<file path="config.mk">
export PLATFORM = ihp-sg13g2
export DESIGN_NAME = shift32_right_seq
export DESIGN_NICKNAME = d
export VERILOG_FILES = /design/src/rtl/fpu754_pkg.sv /design/src/rtl/shift32_right_step.sv /design/src/rtl/shift32_right_seq.sv
export SDC_FILE = /design/constraint.sdc
export NUM_CORES = 1
export LEC_CHECK = 0
export BUFFER_PORTS_ARGS = -buffer_cell sg13g2_buf_1
export CORE_UTILIZATION = 45
export DETAILED_ROUTE_END_ITERATION = 8
export PLACE_DENSITY = 0.74
export SLEW_MARGIN = 10
export SYNTH_ARGS = -nofsm -noshare
export SYNTH_HDL_FRONTEND = slang
export SYNTH_SLANG_ARGS = --single-unit
</file>
<file path="constraint.sdc">
create_clock -name clk -period 1.4 [get_ports clk]
set_clock_uncertainty 0.1 [all_clocks]
set_input_delay 0.28 -clock clk [delete_from_list [all_inputs] [get_ports clk]]
set_output_delay 0.28 -clock clk [all_outputs]
set_load 0.02 [all_outputs]
</file>
<file path="src/rtl/fpu754_pkg.sv">
// fpu754_pkg: shared widths and the shifter state encoding for the FPU754 datapath
package fpu754_pkg;
   localparam int MANT_W = 32;
   localparam int SHIFT_STEP = 7;
   typedef enum logic [1:0] {IDLE, SHIFT, DONE} state_t;
endpackage

</file>
<file path="src/rtl/shift32_right_step.sv">
// shift32_right_step: combinational right shift by 0..STEP with zero fill and shifted-out OR
// The shifted-out OR exists only when SHIFT32_RIGHT_STICKY_EN is defined.
module shift32_right_step
   import fpu754_pkg::*;
#(
   parameter int W = MANT_W,
   parameter int STEP = SHIFT_STEP,
   localparam int KW = $clog2(STEP + 1)
) (
   input  logic [W-1:0]  d,
   input  logic [KW-1:0] k,
   output logic [W-1:0]  q
`ifdef SHIFT32_RIGHT_STICKY_EN
   ,
   output logic          out_or
`endif
);
   assign q = d >> k;
`ifdef SHIFT32_RIGHT_STICKY_EN
   logic [W-1:0] mask;
   assign mask = (W'(1) << k) - W'(1);
   assign out_or = |(d & mask);
`endif
endmodule

</file>
<file path="src/rtl/shift32_right_seq.sv">
// shift32_right_seq: multi-cycle 32-bit right shifter (<=STEP bits/clock) with sticky accumulation
// Define SHIFT32_RIGHT_STICKY_EN to build the sticky logic; otherwise sticky is tied 0.
module shift32_right_seq
   import fpu754_pkg::*;
#(
   parameter int STEP = SHIFT_STEP,
   parameter int AMT_W = 6
) (
   input  logic              clk,
   input  logic              rst_n,
   input  logic              in_valid,
   output logic              in_ready,
   input  logic [MANT_W-1:0] v,
   input  logic [AMT_W-1:0]  amt,
   output logic              out_valid,
   input  logic              out_ready,
   output logic [MANT_W-1:0] q,
   output logic              sticky
);
   localparam int KW = $clog2(STEP + 1);
   state_t state, state_nx;
   logic [MANT_W-1:0] q_r, shifted;
   logic [AMT_W-1:0] rem;
   logic [KW-1:0] k;
   logic big, zero, accept;
   assign big = amt >= AMT_W'(MANT_W);
   assign zero = amt == '0;
   assign accept = in_valid && state == IDLE;
   assign k = (rem < AMT_W'(STEP)) ? rem[KW-1:0] : KW'(STEP);
   always_ff @(posedge clk or negedge rst_n)
      if (!rst_n) state <= IDLE;
      else state <= state_nx;
   always_comb begin
      state_nx = state;
      case (state)
         IDLE:    state_nx = !in_valid ? IDLE : (zero || big) ? DONE : SHIFT;
         SHIFT:   state_nx = (rem <= AMT_W'(STEP)) ? DONE : SHIFT;
         DONE:    state_nx = out_ready ? IDLE : DONE;
         default: state_nx = IDLE;
      endcase
   end
   always_comb begin
      in_ready = state == IDLE;
      out_valid = state == DONE;
   end
   always_ff @(posedge clk or negedge rst_n)
      if (!rst_n) begin
         q_r <= '0;
         rem <= '0;
      end else if (accept) begin
         q_r <= big ? '0 : v;
         rem <= (zero || big) ? '0 : amt;
      end else if (state == SHIFT) begin
         q_r <= shifted;
         rem <= rem - AMT_W'(k);
      end
   assign q = q_r;
`ifdef SHIFT32_RIGHT_STICKY_EN
   logic so, sticky_r;
   shift32_right_step #(.W(MANT_W), .STEP(STEP)) u_step (.d(q_r), .k(k), .q(shifted), .out_or(so));
   // Oversized shifts collapse every operand bit into sticky at accept time.
   always_ff @(posedge clk or negedge rst_n)
      if (!rst_n) sticky_r <= 1'b0;
      else if (accept) sticky_r <= big && |v;
      else if (state == SHIFT) sticky_r <= sticky_r | so;
   assign sticky = sticky_r;
`else
   shift32_right_step #(.W(MANT_W), .STEP(STEP)) u_step (.d(q_r), .k(k), .q(shifted));
   assign sticky = 1'b0;
`endif
endmodule

</file>
<file path="ihp-sg13g2_excerpts/config.mk">
# From ihp-sg13g2/config.mk (excerpt)
# The design's config.mk overrides what is set with ?=.
export DONT_USE_CELLS += \
sg13g2_lgcp_1 \
sg13g2_sighold \
sg13g2_slgcp_1 \
sg13g2_dfrbp_2
export MIN_ROUTING_LAYER    ?= Metal2
export MAX_ROUTING_LAYER    ?= Metal5
</file>
<file path="ihp-sg13g2_excerpts/tech.lef">
# From ihp-sg13g2/lef/sg13g2_tech.lef (excerpt)
LAYER Metal1
  TYPE ROUTING ;
  DIRECTION HORIZONTAL ;
  PITCH 0.42 ;
  WIDTH 0.16 ;
END Metal1
LAYER Metal2
  TYPE ROUTING ;
  DIRECTION VERTICAL ;
  PITCH 0.48 ;
  WIDTH 0.20 ;
END Metal2
LAYER Metal3
  TYPE ROUTING ;
  DIRECTION HORIZONTAL ;
  PITCH 0.42 ;
  WIDTH 0.20 ;
END Metal3
LAYER Metal4
  TYPE ROUTING ;
  DIRECTION VERTICAL ;
  PITCH 0.48 ;
  WIDTH 0.20 ;
END Metal4
LAYER Metal5
  TYPE ROUTING ;
  DIRECTION HORIZONTAL ;
  PITCH 0.42 ;
  WIDTH 0.20 ;
END Metal5
# From ihp-sg13g2/lef/sg13g2_stdcell.lef (excerpt)
SITE CoreSite
  CLASS CORE ;
  SIZE 0.48 BY 3.78 ;
END CoreSite
</file>
<file path="ihp-sg13g2_excerpts/setRC.tcl">
# From ihp-sg13g2/setRC.tcl (excerpt)
# kohm/um and pF/um, for estimates until the routed wires are extracted.
set_layer_rc -layer Metal2 -resistance 2.53519E-03 -capacitance 1.69121E-04
set_layer_rc -layer Metal3 -resistance 1.54329E-03 -capacitance 1.82832E-04
set_layer_rc -layer Metal4 -resistance 6.31424E-04 -capacitance 1.66454E-04
set_layer_rc -layer Metal5 -resistance 6.84051E-04 -capacitance 8.57431E-05
set_wire_rc -signal -resistance 2.07259E-03 -capacitance 1.73072E-04
set_wire_rc -clock -resistance 2.48603E-03 -capacitance 1.44812E-04
</file>
<file path="ihp-sg13g2_excerpts/cells.lib">
/* Parts of the Liberty data used for synthesis and timing (excerpt, values as in the source).
   Cells: for some kinds of gate, the type with the most instances after synthesis of run 1. It also
   covers part of the worst setup path after synthesis of run 1. Some of that path's arcs have their
   delay table, in full. Of an arc's conditions, only those that set its delay on the path are kept.
   Everything else is left out. */
/* ihp-sg13g2/lib/sg13g2_stdcell_typ_1p20V_25C.lib */
library (sg13g2_stdcell_typ_1p20V_25C) {
  delay_model : table_lookup;
  capacitive_load_unit (1,pf);
  leakage_power_unit : "1pW";
  time_unit : "1ns";
  voltage_unit : "1V";
  nom_temperature : 25;
  nom_voltage : 1.2;
  operating_conditions (sg13g2_stdcell_typ_1p20V_25C) {
    process : 1;
    temperature : 25;
    voltage : 1.2;
  }
  lu_table_template (TIMING_DELAY_7x7ds1) {
    variable_1 : input_net_transition;
    variable_2 : total_output_net_capacitance;
  }
  cell (sg13g2_a21oi_1) {
    area : 9.072;
    cell_leakage_power : 114.477;
    pin (Y) {
      direction : "output";
      function : "!((A1*A2)+B1)";
      max_capacitance : 0.3;
    }
    pin (A1) {
      direction : "input";
      capacitance : 0.00301392;
    }
    pin (A2) {
      direction : "input";
      capacitance : 0.00304949;
    }
    pin (B1) {
      direction : "input";
      capacitance : 0.00287829;
    }
  }
  cell (sg13g2_a221oi_1) {
    area : 14.5152;
    pin (Y) {
      direction : "output";
      function : "!((A1*A2)+(B1*B2)+C1)";
      max_capacitance : 0.3;
      timing () {
        related_pin : "B2";
        timing_sense : negative_unate;
        timing_type : combinational;
        when : "(A1 * !A2 * B1 * !C1)";
        cell_rise (TIMING_DELAY_7x7ds1) {
          index_1 ("0.0186, 0.0966, 0.174, 0.3294, 0.6408, 1.263, 2.5074");
          index_2 ("0.001, 0.0234, 0.039, 0.0648, 0.108, 0.18, 0.3");
          values ( \
            "0.107336, 0.3069, 0.444153, 0.670791, 1.05023, 1.68157, 2.73412", \
            "0.136267, 0.33759, 0.475176, 0.70241, 1.08132, 1.71433, 2.76564", \
            "0.157489, 0.364341, 0.502094, 0.729024, 1.10886, 1.74051, 2.79396", \
            "0.190059, 0.415989, 0.55627, 0.784059, 1.16386, 1.79589, 2.8489", \
            "0.23475, 0.5061, 0.657984, 0.894278, 1.27707, 1.90975, 2.9628", \
            "0.292029, 0.639331, 0.81966, 1.08393, 1.48967, 2.13348, 3.18669", \
            "0.375875, 0.83052, 1.06028, 1.38107, 1.84952, 2.54799, 3.6347" \
          );
        }
      }
    }
    pin (A1) {
      direction : "input";
      capacitance : 0.00296655;
    }
    pin (A2) {
      direction : "input";
      capacitance : 0.00300247;
    }
    pin (B1) {
      direction : "input";
      capacitance : 0.00292453;
    }
    pin (B2) {
      direction : "input";
      capacitance : 0.00302059;
    }
    pin (C1) {
      direction : "input";
      capacitance : 0.0028559;
    }
  }
  cell (sg13g2_dfrbpq_1) {
    area : 48.9888;
    cell_leakage_power : 510.516;
    pin (Q) {
      direction : "output";
      function : "IQ";
      max_capacitance : 0.3;
    }
    pin (CLK) {
      direction : "input";
      capacitance : 0.00276968;
    }
    pin (D) {
      direction : "input";
      capacitance : 0.00141962;
    }
    pin (RESET_B) {
      direction : "input";
      capacitance : 0.00508666;
    }
    ff (IQ,IQN) {
      clear : "RESET_B'";
      clocked_on : "CLK";
      next_state : "D";
    }
  }
  cell (sg13g2_inv_1) {
    area : 5.4432;
    cell_leakage_power : 63.0032;
    pin (Y) {
      direction : "output";
      function : "!(A)";
      max_capacitance : 0.3;
    }
    pin (A) {
      direction : "input";
      capacitance : 0.00286745;
    }
  }
  cell (sg13g2_mux2_1) {
    area : 18.144;
    pin (X) {
      direction : "output";
      function : "(!S*A0)+(S*A1)";
      max_capacitance : 0.3;
      timing () {
        related_pin : "A0";
        timing_sense : positive_unate;
        timing_type : combinational;
        cell_fall (TIMING_DELAY_7x7ds1) {
          index_1 ("0.0186, 0.0966, 0.174, 0.3294, 0.6408, 1.263, 2.5074");
          index_2 ("0.001, 0.0234, 0.039, 0.0648, 0.108, 0.18, 0.3");
          values ( \
            "0.0971854, 0.171616, 0.209093, 0.267538, 0.363944, 0.523848, 0.790087", \
            "0.128783, 0.204304, 0.241968, 0.300432, 0.396833, 0.557041, 0.823281", \
            "0.152721, 0.23051, 0.268471, 0.327405, 0.423886, 0.583899, 0.850116", \
            "0.188436, 0.271403, 0.310242, 0.369712, 0.466601, 0.626813, 0.893201", \
            "0.238917, 0.332161, 0.371955, 0.432103, 0.529344, 0.689808, 0.956511", \
            "0.307178, 0.415934, 0.45792, 0.520382, 0.617178, 0.778138, 1.04525", \
            "0.401057, 0.532151, 0.580746, 0.646987, 0.747363, 0.908586, 1.17439" \
          );
        }
      }
    }
    pin (A0) {
      direction : "input";
      capacitance : 0.00278055;
    }
    pin (A1) {
      direction : "input";
      capacitance : 0.00288461;
    }
    pin (S) {
      direction : "input";
      capacitance : 0.00505031;
    }
  }
  cell (sg13g2_nand3_1) {
    area : 9.072;
    cell_leakage_power : 87.1848;
    pin (Y) {
      direction : "output";
      function : "!(A*B*C)";
      max_capacitance : 0.3;
    }
    pin (A) {
      direction : "input";
      capacitance : 0.00287977;
    }
    pin (B) {
      direction : "input";
      capacitance : 0.00300949;
    }
    pin (C) {
      direction : "input";
      capacitance : 0.00297917;
    }
  }
}
</file>
Word-level counts from Yosys, hierarchy flattened --
Index checks and enable logic that the tools add are counted. W data, S select, Z words.
Storage, ports and cells: register bits after elaboration 40, bits of input ports 42, word-level logic and storage cells 27
Operators by class: add/subtract/negate cells 1, magnitude comparators 3, equality and inequality tests 2, shift operators 1, multiplexer cells 12, reductions and logical operators 5
Operators by type and width (count):
- $mux W32 | 3
- $shr A32 B3 Y32 | 1
- $mux W6 | 3
- $mux W2 | 4
- $ge A6 B6 Y1 const B | 1
- $le A6 B3 Y1 const B | 1
- $logic_not A6 Y1 | 1
- $lt A6 B3 Y1 const B | 1
- $pmux W2 S3 | 1
- $sub A6 B3 Y6 | 1
- $mux W3 | 1
- $eq A2 B1 Y1 const B | 1
- $eq A2 B2 Y1 const B | 1
- $logic_not A2 Y1 | 1
- $reduce_bool A2 Y1 | 1
- $logic_and A1 B1 Y1 | 1
- $logic_or A1 B1 Y1 | 1

Longest topological paths before layout --
Gate-level depths: netlist of run 1.
word-level depth 5, mapped depth 8, depth with buffers taken out 5

Cells and area by module --
A second synthesis of run 1 with hierarchy kept.
Unflattened totals: cells, all modules 324, area, all modules 6134.0 um^2
Modules (own cells, without submodules):
- shift32_right_seq | times used 1, cells each 205, area each 4211.0 um^2, seq. area each 1959.6 um^2
- shift32_right_step | times used 1, cells each 119, area each 1922.9 um^2, seq. area each 0.0 um^2

Worst setup path before layout of run 1 --
OpenSTA, ideal clock, no wires.
path type register to register, from register rem[4], to register q_r[4] (netlist: q[4]), library setup time 0.124 ns, arrival time 1.003 ns, data required time 1.176 ns, slack 0.173 ns, stages on the path, launching flop included 7, buffers on the path 1, period minus slack after synthesis 1.227 ns, path through dfrbpq_1 > nor4_2 > buf_8 > mux2_1 > mux2_1 > a221oi_1 > a21oi_1
On the way: longest elaborated chain between the ends 5
Ends and longest elaborated chain:
- from (decl) | line shift32_right_seq.sv:23 | logic [AMT_W-1:0] rem;
- from (signal assigned) | line shift32_right_seq.sv:52 | rem <= (zero || big) ? '0 : amt;
- from (signal assigned) | line shift32_right_seq.sv:55 | rem <= rem - AMT_W'(k);
- $lt A6 B3 Y1 | line shift32_right_seq.sv:29 | assign k = (rem < AMT_W'(STEP)) ? rem[KW-1:0] : KW'(STEP);
- $mux W3 | line shift32_right_seq.sv:29
- $shr A32 B3 Y32 | line shift32_right_step.sv:18 | assign q = d >> k;
- $mux W32 | line shift32_right_seq.sv:53 | end else if (state == SHIFT) begin
- $mux W32 | line shift32_right_seq.sv:50 | end else if (accept) begin
- to (signal assigned) | line shift32_right_seq.sv:51 | q_r <= big ? '0 : v;
- to (signal assigned) | line shift32_right_seq.sv:54 | q_r <= shifted;
- to (decl) | line shift32_right_seq.sv:22 | logic [MANT_W-1:0] q_r, shifted;
No other way between the ends. The select of a mux whose other input is x is not followed. A chain may end at the register's enable or synchronous reset.

Final worst setup path of run 1 --
from register rem[4], to register q_r[23] (netlist: q[23])
Same word-level chain as after synthesis.

Use of the excerpt's cells after synthesis of run 1 --
Instances and area:
- a21oi_1 | count 59, total area 535.2 um^2
- nand3_1 | count 47, total area 426.4 um^2
- inv_1 | count 43, total area 234.1 um^2
- dfrbpq_1 | count 40, total area 1959.6 um^2
- mux2_1 | count 34, total area 616.9 um^2
- a221oi_1 | count 34, total area 493.5 um^2
- other types (27) | count 206, total area 2117.9 um^2
- total | count 463, total area 6383.6 um^2

Cell delays on the worst setup path before layout of run 1 --
OpenSTA, ideal clock, no wires.
Launch: path type register to register, clock arrival at the launching flip-flop 0.0000 ns
Arcs:
- dfrbpq_1 | pins CLK to Q, transitions rise to fall, slew at the input 0.0000 ns, load 0.0142 pF, cell delay 0.1777 ns
- nor4_2 | pins A to Y, transitions fall to rise, slew at the input 0.0525 ns, load 0.0165 pF, cell delay 0.2152 ns
- buf_8 | pins A to X, transitions rise to rise, slew at the input 0.1994 ns, load 0.0470 pF, cell delay 0.1430 ns
- mux2_1 | pins S to X, transitions rise to fall, slew at the input 0.0441 ns, load 0.0084 pF, cell delay 0.1714 ns
- mux2_1 | pins A0 to X, transitions fall to fall, slew at the input 0.0519 ns, load 0.0030 pF, cell delay 0.1172 ns
- a221oi_1 | pins B2 to Y, transitions fall to rise, slew at the input 0.0357 ns, load 0.0030 pF, cell delay 0.1311 ns
- a21oi_1 | pins B1 to Y, transitions rise to fall, slew at the input 0.1075 ns, load 0.0014 pF, cell delay 0.0472 ns
At the end point: arrival time 1.0029 ns, data required time 1.1756 ns, slack 0.1727 ns

==> results of run 1 <==
worst paths after layout:
path	slack, ns	startpoint	to
hold reg to reg	0.22	q[0]	q[0]
setup reg to reg	-0.04	rem[4]	q[23]
setup / recovery	-0.04	rem[4]	q[23]
max in group asynchronous	0.57	rst_n	q[28]
hold / removal	0.15	v[27]	q[27]
min in group asynchronous	0.34	rst_n	rem[1]
sequential cells by signal (all words and copies together) (netlist names):
| name | flops |
|---|---|
| rem | 6 |
| state | 2 |
| q | 32 |
cell usage in the layout, fill, tap and decap left out, types with 2 or more instances in the layout:
cell type | Yosys | final
a22oi_1 | 35 | 35
nor2b_2 | 2 | 2
nand3_1 | 47 | 47
buf_8 | 7 | 16
a21o_1 | 11 | 11
nand2_1 | 24 | 24
and2_1 | 4 | 4
nor2b_1 | 4 | 4
or4_1 | 3 | 3
a21oi_2 | 1 | 5
buf_1 | 14 | 140
buf_16 | 0 | 2
nor2_1 | 17 | 17
a21oi_1 | 59 | 55
buf_4 | 9 | 21
nor4_2 | 3 | 4
nand2b_1 | 3 | 3
buf_2 | 20 | 25
inv_1 | 43 | 43
dfrbpq_1 | 40 | 35
mux2_1 | 34 | 34
o21ai_1 | 34 | 34
dfrbpq_2 | 0 | 5
a221oi_1 | 34 | 34
nor3_1 | 4 | 4
cells in the mapped netlist, drive strengths merged (11+ instances only):
cell / n / share of area
a21o: 11 / 0.022
a21oi: 60 / 0.086
a221oi: 34 / 0.077
a22oi: 35 / 0.059
buf: 50 / 0.091
dfrbpq: 40 / 0.31
inv: 43 / 0.037
mux2: 34 / 0.097
nand2: 24 / 0.027
nand3: 47 / 0.067
nor2: 18 / 0.021
o21ai: 34 / 0.048
cell families (layout without fill, tap and decap cells):
family / count (synthesis) / in the layout / share of synthesized area
AOI/OAI and AO/OA: 174 / 174 / 0.2931
and+or+nand+nor: 121 / 121 / 0.1748
buffers and inverters: 93 / 247 / 0.1273
DFF: 40 / 40 / 0.3070
muxes: 34 / 34 / 0.09664
other: 1 / 1 / 0.001137
metal layers:
layer / share of wire / vias up / track usage
Metal5: 0.0028 / - / 0
Metal1: - / 2047 / -
Metal3: 0.41 / 383 / 0.1564
Metal2: 0.47 / 2120 / 0.2782
Metal4: 0.12 / 12 / 0.005215
per-stage QoR:
step	worst slack, ns	cell area (sq um)	utilization	setup TNS (ns)	cells
floorplan	0.1727	6385	-	0	463
global placement	0.01107	7308	0.5261	0	585
detailed placement	-0.02592	7308	0.5261	-0.07794	585
CTS	0.001586	7472	0.5378	0	596
global route	-0.08416	7865	0.5661	-0.5574	617
finish	-0.03899	7865	0.5661	-0.05052	617
power by group through the flow:
stage	sequential, mW	clock (mW)	combinational, mW
final	2.87	0.510	6.03
after detailed placement	2.86	0	5.13
after floorplan	2.89	0	3.39
after CTS	2.85	0.512	5.20
after global placement	2.84	0	5.03
after global routing	2.94	0.556	6.43
final cells by class:
cell class,instances,area share
Clock buffer,9,0.01661
Multi-Input combinational cell,329,0.4627
Tie cell,1,0.0009227
Inverter,43,0.02976
Timing Repair Buffer,195,0.2397
Sequential cell,40,0.2503
timing repair:
action,in CTS,in global routing
pin swaps,4,34
hold endpoints to repair,0,0
gates resized for setup,6,32
setup endpoints to repair,11,31
setup buffers,2,21
worst max-delay path, stage by stage, from the launching register on:
cell and delay (ns):
dfrbpq_2 0.22, buf_8 0.09, or4_1 0.28, buf_1 0.13, a221oi_1 0.21, a21oi_2 0.10
a22oi_1 0.09, a22oi_1 0.08
==> metrics.csv, run 1 <==
metric,value,unit
synth-seq-area-share,0.3070,
max-vdd-ir-drop,33.74,mV
power.switching,4.160,mW
critPathRequiredTime,1.40,ns
drc,0,
nFillCells,773,
drv_fanout,0,
multi_input_area,3640,sq um
ant_nets,0,
htree_levels,3,
numCtsBuffers,9,
grt-ovfl-total,0,
grtUsageTotal,0.1061,
clock.fmax,694.9,MHz
holdWs,0.1499,ns
syn_area,6385,sq um
finalCritPeriodShare,1.028,
fp-row-count,31,
drtIter0Drc,516,
p_clk_frac,0.054,
insertion_delay,0.24,ns
hold_viol_final,0,
n_tap_cell,0,
combPwrFrac,0.640,
n_antenna_cell,0,
grt_max_degree,9,
synth-main-ff-cell,dfrbpq_1,
grt_pass1_wl,28720,microns
die_area,23750,sq um
finalSetupViolations,2,
hp-class,in -> reg,
dr_wl_metal4,2248,microns
relSlewSlack,0.8933,
drv_cap,0,
via_count,4562,
hpwl,14850,microns
wirelength,19490,microns
slew_viol_final,0,
areaGrowthSynthToFinish,23.19,%
cts.sinks,40,
period_needed,1.439,ns
syn_inst,463,
grt_setup_unrepaired,yes,
syn_area_per_cell,13.79,sq um
hold_depth,3,
status,"complete, but fails checks",
p_total,9.414,mW
first_pass_iters,4,
critPathMaxFanout,5,
p_leak,426.5,nW
drt-metal2-wl,9216,microns
violations,negative setup slack,
reg2reg_depth,7,
ff_latch_area,1969,sq um
initial_core_util,0.4596,
start_kind,flop,
p_int,5.254,mW
cp.arrival,1.44,ns
p_seq_frac,0.305,
cts_hold_buf,0,
clkTransAtPathRegs,0.04,ns
antenna_found_initial,0,
endpoint_kind,flop,
cellPowerDensity,1197,nW/um^2
yosysWarnings,1,
die_x,154.1,microns
tightest_slew,0.2675,ns
wl_per_cell,31.59,microns
cts_root_buffer,buf_4,
dieHeight,154.1,microns
portBuffers,75,
pin_count,77,
synth_fp_nets,505,
ys_seq_elements,40,
synth.distinct_cells,33,
gp_congestion,0.5316,
cts_tree,built,
final_layout_size_suffix_gt1_frac,0.1345,
via_per_inst,7.394,
worst_slack,-0.03899,ns
clockBufferDepth,2,
core-area,13890,sq um
grt_pass1_vias,4191,
fin_nets,661,
power.share.switching,0.4419,
routed-wl-metal3,7967,microns
crit_type,reg -> reg,
No activity file was read; power rests on OpenSTA's default activity.
==> run 2: changes to the inputs <==
--- a/config.mk
+++ b/config.mk
@@ -9,6 +9,7 @@
 export CORE_UTILIZATION = 45
 export DETAILED_ROUTE_END_ITERATION = 8
 export PLACE_DENSITY = 0.74
+export SETUP_SLACK_MARGIN = 0.05
 export SLEW_MARGIN = 10
 export SYNTH_ARGS = -nofsm -noshare
 export SYNTH_HDL_FRONTEND = slang
==> run 2 against run 1 <==
  * The run still ends with negative setup slack unresolved
  * Largest cell class unchanged
  * Highest routed layer unchanged
  * Via count down 0.92%
  * Critical path depth rose by 2
  * Hold slack is essentially flat
==> metrics.csv, run 2 (synthesis gave the netlist of run 1 again) <==
metric,value,unit
status,"complete, but fails checks",
violations,negative setup slack,
slew_viol_final,0,
ant_nets,0,
grt_setup_unrepaired,yes,
via_per_inst,7.350,
finalCritPeriodShare,1.010,
max-vdd-ir-drop,32.25,mV
place_area,7308,sq um
period_needed,1.413,ns
die_area,23750,sq um
wl_per_cell,31.47,microns
start_kind,flop,
dieHeight,154.1,microns
tightest_slew,0.2709,ns
core-area,13890,sq um
clkTransAtPathRegs,0.05,ns
htree_levels,3,
gp_congestion,0.5316,
die_x,154.1,microns
fp-row-count,31,
cp-startpoint,rem[4],
endpoint_kind,flop,
hold_viol_final,0,
grt_max_degree,9,
drv_fanout,0,
multi_input_area,3647,sq um
reg2reg_from,rem[4],
n_antenna_cell,0,
r2r_setup_slack,-0.01,ns
first_pass_iters,5,
via_count,4520,
n_tap_cell,0,
pin_count,77,
ff_latch_area,1969,sq um
fin_cells,615,
finalSetupViolations,2,
p_leak,428.3,nW
cellPowerDensity,1199,nW/um^2
insertion_delay,0.24,ns
antenna_found_initial,0,
cp.arrival,1.44,ns
reg2reg_depth,9,
grt-ovfl-total,0,
nFillCells,770,
relSlewSlack,0.8920,
drtIter0Drc,502,
hpwl,14850,microns
crit_type,reg -> reg,
drv_cap,0,
cts_tree,built,
endpoint,q[2],
cts.sinks,40,
critPathRequiredTime,1.42,ns
worst_slack,-0.01348,ns
grt_pass1_vias,4244,
portBuffers,75,
final_layout_size_suffix_gt1_frac,0.1463,
cts_root_buffer,buf_4,
clock.fmax,707.5,MHz
initial_core_util,0.4596,
numCtsBuffers,9,
design_area,7864,sq um
wirelength,19360,microns
drc,0,
clockBufferDepth,2,
largest_reg_flops,32,
hp-class,in -> reg,
final_cell_mix,"buf_1 (134), a21oi_1 (55), nand3_1 (47)",
fin_nets,659,
r2r-end,q[2],
areaGrowthSynthToFinish,23.16,%
place_inst,585,
layout_commonest_cell,buf_1,
grtUsageTotal,0.1078,
grt_pass1_wl,29180,microns
critPathMaxFanout,8,
-- run 2: final cells by class --
| type | count | area share |
|---|---|---|
| Clock buffer | 9 | 0.01661 |
| Inverter | 43 | 0.02976 |
| Timing Repair Buffer | 193 | 0.2386 |
| Sequential cell | 40 | 0.2503 |
| Multi-Input combinational cell | 329 | 0.4638 |
| Tie cell | 1 | 0.0009229 |
-- run 2: layer usage --
metal,share of wire,vias up,wire length (microns),GRT usage
Metal5,0.0024,-,47,0
Metal4,0.11,6,2105,0.004250
Metal3,0.41,351,8025,0.1585
Metal2,0.47,2122,9179,0.2843
Metal1,-,2041,-,-
-- run 2: worst min-delay path by stage --
stage / slack, ns / depth (start not counted) / startpoint / to
2_1_floorplan: 0.24 / 2 / q[0] / q[0]
3_3_place_gp: 0.21 / 2 / q[0] / q[0]
3_5_place_dp: 0.21 / 2 / q[0] / q[0]
4_1_cts: 0.15 / 3 / v[27] / q[27]
5_1_grt: 0.15 / 3 / v[29] / q[29]
6_report: 0.15 / 3 / v[27] / q[27]
-- run 2: timing repair --
action	4_1_cts	5_1_grt
resized for setup	16	28
setup buffers	10	11
hold buffers	0	0
setup endpoints to repair	33	36
pin swaps	11	33
-- run 2: worst max-delay path, stage by stage (launching register included) --
cell,delay [ns]
dfrbpq_2,0.21
buf_8,0.09
buf_8,0.07
nor4_2,0.20
buf_2,0.14
buf_8,0.09
buf_1,0.08
mux2_1,0.17
a22oi_1,0.08
a22oi_1,0.06
-- run 2: where the power goes --
part	internal [mW]	switching (mW)
clock network	0.236	0.271
logic	2.73	3.33
registers	2.32	0.547
-- run 2: per-stage QoR --
stage | power, mW | TNS (ns) | setup WS [ns] | hold WS, ns | utilization
6_report | 9.430 | -0.02587 | -0.01348 | 0.1498 | 0.5660
3_3_place_gp | 7.866 | 0 | 0.01107 | 0.2063 | 0.5261
5_1_grt | 9.953 | -0.8852 | -0.06627 | 0.1483 | 0.5660
3_5_place_dp | 7.987 | -0.07794 | -0.02592 | 0.2148 | 0.5261
2_1_floorplan | 6.274 | 0 | 0.1727 | 0.2395 | -
4_1_cts | 8.746 | 0 | 0.03875 | 0.1472 | 0.5472
==> run 3: changes to the inputs <==
--- a/config.mk
+++ b/config.mk
@@ -8,7 +8,7 @@
 export BUFFER_PORTS_ARGS = -buffer_cell sg13g2_buf_1
 export CORE_UTILIZATION = 45
 export DETAILED_ROUTE_END_ITERATION = 8
-export PLACE_DENSITY = 0.74
+export PLACE_DENSITY = 0.67
 export SETUP_SLACK_MARGIN = 0.05
 export SLEW_MARGIN = 10
 export SYNTH_ARGS = -nofsm -noshare
==> run 3 against run 2 <==
  * The flow still finishes with violations (negative setup slack)
  * Wire length fell by 3.2%
  * Critical path depth fell by 2
  * Setup slack better by 0.0024 ns
  * Sequential share of layout area rose by 0.69 points
  * Register-to-register slack about the same
  * Clock-buffer cell count stayed put
  * Final cell count down 0.33%
  * Combinational power down 9.1%
  * Sequential power barely moved
==> metrics.csv, run 3 (synthesis gave the netlist of run 1 again) <==
metric,value,unit
status,"complete, but fails checks",
violations,negative setup slack,
pin_count,77,
worst_slack,-0.01113,ns
cp.arrival,1.42,ns
period_needed,1.411,ns
final_layout_size_suffix_gt1_frac,0.1272,
fin_nets,657,
final_cell_mix,"buf_1 (139), a21oi_1 (57), nand3_1 (47)",
p_leak,423.7,nW
hold_viol_final,0,
core-area,13890,sq um
via_count,4312,
start_kind,flop,
antenna_found_initial,0,
dieHeight,154.1,microns
critPathRequiredTime,1.41,ns
numCtsBuffers,9,
cts.sinks,40,
slew_viol_final,0,
grt_pass1_wl,28810,microns
drc,0,
htree_levels,3,
relSlewSlack,0.8580,
layout_commonest_cell,buf_1,
cts_hold_buf,0,
first_pass_iters,4,
tightest_slew,0.3561,ns
endpoint,q[2],
reg2reg_from,rem[0],
cts_root_buffer,buf_4,
dr_wl_metal4,1440,microns
critPathMaxFanout,5,
hpwl,14720,microns
ant_nets,0,
wirelength,18730,microns
clock.fmax,708.7,MHz
fin_cells,613,
design_area,7660,sq um
grt_setup_unrepaired,yes,
endpoint_kind,flop,
drt-metal2-wl,9153,microns
clkTransAtPathRegs,0.05,ns
grtUsageTotal,0.1068,
hp-class,in -> async,
r2r-end,q[2],
grt-ovfl-total,0,
via_per_inst,7.034,
n_tap_cell,0,
fin_util,0.5514,
cp-startpoint,rem[0],
die_area,23750,sq um
reg2reg_depth,7,
gp_congestion,0.5091,
crit_type,reg -> reg,
initial_core_util,0.4596,
clockBufferDepth,2,
insertion_delay,0.24,ns
routed-wl-metal3,8097,microns
cts_tree,built,
drtIter0Drc,510,
r2r_setup_slack,-0.01,ns
place_area,7236,sq um
finalSetupViolations,1,
portBuffers,75,
die_x,154.1,microns
grt_pass1_vias,4231,
cellPowerDensity,1160,nW/um^2
finalSetupTns,-0.01113,ns
drv_cap,0,
areaGrowthSynthToFinish,19.98,%
n_antenna_cell,0,
p_total,8.883,mW
fp-row-count,31,
place_inst,586,
wl_per_cell,30.56,microns
grt_max_degree,9,
max-vdd-ir-drop,12.62,mV
drv_fanout,0,
largest_reg_flops,32,
finalCritPeriodShare,1.008,
nFillCells,838,
## run 3: cell count changes in the layout (fill, tap and decap cells not counted), moves of 2 or more
cell and change:
buf_8 -6, buf_1 +5, buf_2 +5, buf_4 -5, a21oi_1 +2, a21oi_2 -2
## run 3: cell type report
class / instances / area [sq um] / share of cell area
Tie cell: 1 / 7.258 / 0.0009474
Sequential cell: 40 / 1970 / 0.2572
Multi-Input combinational cell: 329 / 3620 / 0.4725
Clock buffer: 9 / 130.6 / 0.01705
Inverter: 43 / 234.1 / 0.03055
Timing Repair Buffer: 191 / 1698 / 0.2217
## run 3: worst max-delay path, cell delays in order (launching register included)
cell and delay (ns):
dfrbpq_2 0.21, nor4_2 0.24, buf_2 0.18, buf_1 0.09, mux2_1 0.17, mux2_1 0.12, a22oi_1 0.10, a22oi_1 0.08
## run 3: per-stage QoR
step,setup slack [ns],hold WS [ns]
2_1_floorplan,0.1727,0.2395
3_3_place_gp,0.002432,0.2027
3_5_place_dp,-0.01753,0.2013
4_1_cts,0.01003,0.1270
5_1_grt,-0.05991,0.1216
6_report,-0.01113,0.1364
## run 3: timing repair
action / in CTS / in global routing
resized for setup: 18 / 15
setup endpoints to repair: 28 / 32
setup buffers: 8 / 10
pin swaps: 17 / 18
## run 3: metal layers
metal   GRT usage  share of wire
Metal5          0         0.0020
Metal4   0.005409          0.077
Metal3     0.1617           0.43
Metal2     0.2739           0.49
## run 3: where the power goes
part	internal [mW]	switching [mW]	total (mW)
clock	0.236	0.291	0.527
sequential	2.32	0.536	2.86
combinational	2.35	3.15	5.50
## run 3: worst min path at each step
stage          slack (ns)  startpoint  cells past startpoint    to
6_report             0.14       rst_n                      1  q[0]
5_1_grt              0.12       rst_n                      1  q[0]
4_1_cts              0.13       rst_n                      1  q[0]
3_5_place_dp         0.20        q[0]                      2  q[0]
3_3_place_gp         0.20        q[0]                      2  q[0]
2_1_floorplan        0.24        q[0]                      2  q[0]
